### config.mk
export PLATFORM = ihp-sg13g2
export DESIGN_NAME = eth_vlg_ram_rd_stream
export DESIGN_NICKNAME = d
export VERILOG_FILES = /design/src/rtl/eth_vlg_ram_pkg.sv /design/src/rtl/eth_vlg_rd_fifo.sv /design/src/rtl/eth_vlg_ram_rd_stream.sv
export SDC_FILE = /design/constraint.sdc
export NUM_CORES = 1
export LEC_CHECK = 0
export BUFFER_PORTS_ARGS = -buffer_cell sg13g2_buf_2
export CORE_MARGIN = 20
export CORE_UTILIZATION = 45
export CTS_CLUSTER_SIZE = 6
export DETAILED_ROUTE_END_ITERATION = 6
export PLACE_DENSITY_LB_ADDON = 0.3
export SYNTH_ARGS = -nofsm -noshare
export SYNTH_HDL_FRONTEND = slang
export SYNTH_SLANG_ARGS = --single-unit
### constraint.sdc
create_clock -name clk -period 1.6 [get_ports clk]
set_clock_uncertainty 0.05 [all_clocks]
set_input_delay 0.16 -clock clk [delete_from_list [all_inputs] [get_ports clk]]
set_output_delay 0.16 -clock clk [all_outputs]
set_load 0.05 [all_outputs]
### src/rtl/eth_vlg_ram_pkg.sv
// Shared types and constants for the RAM reader stream.
// Latency: n/a. Backpressure: n/a.
package eth_vlg_ram_pkg;

  typedef enum logic [1:0] {IDLE, READ, DRAIN} rd_state_t;

  localparam int RD_FIFO_DEPTH = 4;
  localparam int RAM_RD_LAT    = 1;

  // Per-read markers that travel alongside the RAM read latency.
  typedef struct packed {
    logic vld;
    logic sof;
    logic eof;
  } rd_tag_t;

endpackage

### src/rtl/eth_vlg_rd_fifo.sv
// Small synchronous FIFO holding fetched words with their frame markers.
// Latency: write visible at head next cycle. Backpressure: none; caller must respect count.
module eth_vlg_rd_fifo #(
  parameter int W     = 10,
  parameter int DEPTH = 4
) (
  input  logic                         clk,
  input  logic                         rst_n,
  input  logic                         wr,
  input  logic [W-1:0]                 wr_dat,
  input  logic                         rd,
  output logic [W-1:0]                 rd_dat,
  output logic [$clog2(DEPTH+1)-1:0]   count
);

  localparam int PW = $clog2(DEPTH);

  logic [W-1:0]  mem [DEPTH];
  logic [PW-1:0] wr_ptr;
  logic [PW-1:0] rd_ptr;

  always_ff @(posedge clk or negedge rst_n) begin
    if (!rst_n) begin
      for (int i = 0; i < DEPTH; i++) mem[i] <= '0;
      wr_ptr <= '0;
      rd_ptr <= '0;
      count  <= '0;
    end else begin
      if (wr) begin
        mem[wr_ptr] <= wr_dat;
        wr_ptr      <= wr_ptr + PW'(1);
      end
      if (rd) rd_ptr <= rd_ptr + PW'(1);
      case ({wr, rd})
        2'b10:   count <= count + 1'b1;
        2'b01:   count <= count - 1'b1;
        default: count <= count;
      endcase
    end
  end

  assign rd_dat = mem[rd_ptr];

  a_no_overflow: assert property (@(posedge clk) disable iff (!rst_n)
    !(wr && !rd && (count == ($clog2(DEPTH+1))'(DEPTH))));

endmodule

### src/rtl/eth_vlg_ram_rd_stream.sv
// Fetches len words from a RAM port starting at addr and emits them as a sof/eof stream.
// Latency: first val 3 cycles after request acceptance. Backpressure: rdy stalls output; reads pause when FIFO credits run out.
module eth_vlg_ram_rd_stream
  import eth_vlg_ram_pkg::*;
#(
  parameter int AW = 16,
  parameter int DW = 8,
  parameter int LW = 16
) (
  input  logic          clk,
  input  logic          rst_n,
  input  logic          req_val,
  input  logic [AW-1:0] req_addr,
  input  logic [LW-1:0] req_len,
  output logic          req_rdy,
  output logic [AW-1:0] ram_a,
  output logic          ram_w,
  output logic [DW-1:0] ram_d,
  input  logic [DW-1:0] ram_q,
  output logic [DW-1:0] dat,
  output logic          val,
  output logic          sof,
  output logic          eof,
  input  logic          rdy,
  output logic          done
);

  localparam int CW = $clog2(RD_FIFO_DEPTH + 1);

  rd_state_t     state;
  logic [LW-1:0] len_q;
  logic [LW-1:0] issued;
  logic [1:0]    inflight;
  logic [CW-1:0] fifo_count;
  logic [DW+1:0] fifo_head;
  rd_tag_t       tag_pipe [RAM_RD_LAT];
  logic          issue;
  logic          push;
  logic          pop;

  assign ram_w = 1'b0;
  assign ram_d = '0;

  // Credit: never issue more reads than the FIFO can hold once they land.
  assign issue = (state == READ) && (issued < len_q) &&
                 ((4'(fifo_count) + 4'(inflight)) < 4'(RD_FIFO_DEPTH));
  assign push  = tag_pipe[RAM_RD_LAT-1].vld;
  assign val   = (fifo_count != '0);
  assign pop   = val && rdy;
  assign dat   = fifo_head[DW-1:0];
  assign sof   = val && fifo_head[DW+1];
  assign eof   = val && fifo_head[DW];

  always_ff @(posedge clk or negedge rst_n) begin
    if (!rst_n) begin
      state   <= IDLE;
      ram_a   <= '0;
      len_q   <= '0;
      issued  <= '0;
      done    <= 1'b0;
      req_rdy <= 1'b1;
    end else begin
      done <= 1'b0;
      case (state)
        IDLE: begin
          if (req_val) begin
            issued <= '0;
            len_q  <= req_len;
            if (req_len == '0) begin
              done <= 1'b1;
            end else begin
              ram_a   <= req_addr;
              state   <= READ;
              req_rdy <= 1'b0;
            end
          end
        end
        READ: begin
          if (issue) begin
            ram_a  <= ram_a + AW'(1);
            issued <= issued + LW'(1);
            if (issued + LW'(1) == len_q) state <= DRAIN;
          end
        end
        DRAIN: begin
          if (pop && eof) begin
            state   <= IDLE;
            done    <= 1'b1;
            req_rdy <= 1'b1;
          end
        end
        default: state <= IDLE;
      endcase
    end
  end

  always_ff @(posedge clk or negedge rst_n) begin
    if (!rst_n) begin
      for (int i = 0; i < RAM_RD_LAT; i++) tag_pipe[i] <= '0;
      inflight <= '0;
    end else begin
      tag_pipe[0] <= '{vld: issue,
                       sof: (issued == '0),
                       eof: (issued == len_q - LW'(1))};
      for (int i = 1; i < RAM_RD_LAT; i++) tag_pipe[i] <= tag_pipe[i-1];
      inflight <= inflight + 2'(issue) - 2'(push);
    end
  end

  eth_vlg_rd_fifo #(
    .W     (DW + 2),
    .DEPTH (RD_FIFO_DEPTH)
  ) u_fifo (
    .clk    (clk),
    .rst_n  (rst_n),
    .wr     (push),
    .wr_dat ({tag_pipe[RAM_RD_LAT-1].sof, tag_pipe[RAM_RD_LAT-1].eof, ram_q}),
    .rd     (pop),
    .rd_dat (fifo_head),
    .count  (fifo_count)
  );

endmodule

==> impl_summary.txt <==
----------------------------------------------------
[Synthesis]
  Per-instance average area after synthesis ... 17.98 um2
  Dominant synthesized flop cell ... sg13g2_dfrbpq_1
  Ranking of synthesized cells by instance count ... sg13g2_dfrbpq_1 (104), sg13g2_mux2_1 (62), sg13g2_o21ai_1 (47)
  Seq/Total Area, Yosys ... 0.4707
  Number of distinct library cells after synthesis ... 35
  Largest cells by area after synthesis ... sg13g2_dfrbpq_1 (47%), sg13g2_mux2_1 (10%), sg13g2_o21ai_1 (3.9%)
  Count of warnings emitted by yosys ... 1
  Leading cell type by number of instances after synthesis ... sg13g2_dfrbpq_1
  Register bit total from synthesis ... 104
  Yosys top cell by area ... sg13g2_dfrbpq_1
  Summed instance area of the synthesized netlist ... about 11000 um2
  Post-synthesis instance total ... 602
  Area share of the largest cell type after synthesis ... 0.4707

[Run]
  Number of violations of the max-capacitance limit ... 0

[Critical path]
  Category of the worst setup path capture point ... flip-flop
  Data arrival time at the worst-slack endpoint ... 1660 ps
  RR Startpoint ... issued[6]
  Delay of the slowest cell on the worst path ... 210 ps
  Launching instance or port of the critical path ... issued[6]
  Critical Path Fanout Max ... 8
  Type of the worst setup path ... flip-flop to flip-flop
  R2r setup slk ... 60 ps
  Worst Path Required ... 1720 ps
  Critical path launch point type ... flip-flop
  Worst path cell trace ... inv_2 -> a221oi_1 -> and3_1 -> a221oi_1 -> o21ai_1 -> buf_4 -> buf_8 -> nand2_2 -> buf_8 -> o21ai_1
  Total buffers and inverters traversed by the critical path ... 4
  Dominant delay contributor by cell family on the critical path ... compound AO/OA/AOI/OAI gates
  Slowest stage cell on the critical path ... sg13g2_dfrbpq_2

[Detailed routing]
  Routed wirelength normalized by instance count ... approximately 27 um
  Routed Antenna Nets ... 0
  Total DRC errors in the routed layout ... 0
  Number of violations reported at the end of detailed-routing iteration 0 ... 251
  First-pass iteration count of the detailed router ... 4
  Routed vias ... slightly below 5k
  Final WL ... 21130 um
  Via-to-Cell Ratio ... ~6.2

[STA]
  Number of endpoints with negative hold slack in the final report ... 0
  Fmax achieved ... 0.6491 GHz
  Unrepaired setup endpoints after global routing ... true
  Max-fanout violation count ... 1
  Max transition margin ... 0.8784
  Worst-Margin Slew ... 305.0 ps
  Fin crit period ... between 1500 and 2000 ps
  Ratio of final minimum period to clock period ... 0.9629
  Final setup fails ... 0
  Slew Viols, Final ... 0

[Global route]
  GRT Total Usage ... 0.07382
  Maximum number of pins on one net before global-route repair ... 17
  Wire length of the first global-routing pass ... 32940 um
  Grt total ovfl ... 0
  Initial antenna violation count ... 0
  Number of global-route vias before repair ... 5033

[Clocking]
  Deepest clock path buffer count ... 2
  Inserted Clock Buffers ... 17
  Clock latency on the worst-skew pair ... ~300 ps
  Clock root buffer ... sg13g2_buf_8
  H-tree depth ... 4
  Clock sink total ... ~100
  Clock transition at the registers of the reported paths ... 30 ps
  TritonCTS clock tree ... done

[Floorplan]
  Initial core utilization ... 0.4632
  Top Ports ... 82
  DIE WIDTH ... 195.1 um
  Core Footprint ... 23370 um2
  Std cell rows ... 40
  Die height ... between 150 and 200 um
  Floorplan die area ... 38060 um2
  # Taps ... 0

[Place]
  Port-buffer cells ... 72
  Post-detail-place hpwl ... 16350 um
  Final weighted congestion in routability-driven placement ... about 0.53
  Placed cell area ... 11700 um2

[Power]
  Share of total power in sequential cells ... 0.441
  Switching Share ... 0.3036
  Combinational power share ... 0.380
  Internal power summed over all cells ... 8831 uW
  Static power due to leakage ... 0.7389 uW
  Power per Cell Area ... 984.2 nW/um2
  Part of the power in the clock network ... 0.179
  Worst vdd ir ... 10140 uV
  Switching component of the power ... 3850 uW

[Min path]
  Hold Crit Start ... req_len[0]
  Hold/Removal Path Class ... primary input to flip-flop

[Finish]
  Fraction of final layout cells sized beyond drive strength 1 ... 0.1858
  Antenna diode instance count ... 0
  # fillers ... 1277
  Layout Cell Area excl Fill ... 12890 um2
  Synth-to-Final Area Change ... 19.04%
  Net count, final ... 813
  Utilization of the core after routing ... 0.5514

[Status]
  Outcome ... finished, violations left
  Violations in the final reports ... max-fanout violations

----------------------------------------------------
==> stage by stage <==
stage,hold WS [ps],setup TNS [ps],total power [uW],cells,setup slack [ps]
after floorplan,205.6,0,9015,610,58.79
after global placement,236.3,0,10050,725,10.18
after detailed placement,240.2,-20.16,10160,725,-20.16
after CTS,1.596,0,12490,761,11.31
after global routing,0.7656,-392.5,13260,775,-41.44
final,18.99,0,12680,775,59.40
==> layer usage <==
| layer | routed length (um) | global-route usage |
|---|---|---|
| Metal2 | 11200 | 0.1829 |
| Metal4 | 473 | 0.001391 |
| Metal5 | 0 | 0 |
| Metal3 | 9454 | 0.1184 |
==> cell families after synthesis <==
logic type / share of synthesized area
AND/OR/NAND/NOR: 0.1482
AO/OA/AOI/OAI: 0.1213
flip-flops: 0.4707
buffers and inverters: 0.08516
multiplexers: 0.1391
XOR/XNOR: 0.03487
other: 0.0006705
==> cell usage in the layout (no fill, tap or decap), types with 12 or more instances in the layout <==
cell / Yosys / routed
sg13g2_nand3_1: 17 / 17
sg13g2_a21oi_1: 17 / 16
sg13g2_nor2_1: 27 / 27
sg13g2_dlygate4sd3_1: 0 / 12
sg13g2_a22oi_1: 24 / 24
sg13g2_nand2b_1: 16 / 16
sg13g2_dfrbpq_1: 104 / 93
sg13g2_buf_2: 8 / 84
sg13g2_buf_16: 0 / 16
sg13g2_and2_1: 13 / 13
sg13g2_a21o_1: 28 / 28
sg13g2_xnor2_1: 18 / 18
sg13g2_buf_1: 37 / 91
sg13g2_o21ai_1: 47 / 47
sg13g2_mux2_1: 62 / 62
sg13g2_inv_1: 38 / 42
sg13g2_nand2_1: 34 / 33
==> state kept, by name, summed over array words and instances, names as in the netlist <==
signal,flops
u_fifo.mem,40
issued,16
len_q,16
ram_a,16
u_fifo.count,3
inflight,2
state,2
tag_pipe,2
u_fifo.rd_ptr,2
u_fifo.wr_ptr,2
done,1
push,1
req_rdy,1
==> power by group through the flow <==
stage	Sequential [uW]	Clock, uW	Combinational, uW
floorplan	5590	0	3430
CTS	5570	2310	4600
detailed placement	5600	0	4550
finish	5590	2270	4820
global placement	5550	0	4500
global route	5680	2410	5170
==> timing repair <==
| item | CTS | global route |
|---|---|---|
| hold buffers | 11 | 1 |
| hold endpoints to repair | 11 | 1 |
| setup endpoints to repair | 4 | 36 |
| gates resized for setup | 2 | 24 |
| pin swaps | 2 | 12 |
| setup buffers | 0 | 13 |
==> layout make-up <==
| class | instances | area [um2] | share of cell area |
|---|---|---|---|
| repair buffers | 201 | 1867 | 0.1449 |
| multi-input cells | 396 | 4817 | 0.3738 |
| clock inverters | 8 | 43.55 | 0.003379 |
| clock buffers | 17 | 749.3 | 0.05815 |
| flip-flops and latches | 104 | 5115 | 0.3969 |
| tie cells | 9 | 65.32 | 0.005069 |
| inverters | 40 | 228.6 | 0.01774 |
==> worst paths after layout <==
check,to,cells past startpoint
max,issued[4],10
min,len_q[0],2
max reg2reg,issued[4],10
min reg2reg,req_rdy,2
max in group asynchronous,issued[4],3
min in group asynchronous,ram_a[2],1
Power figures use the tool's default switching activity.
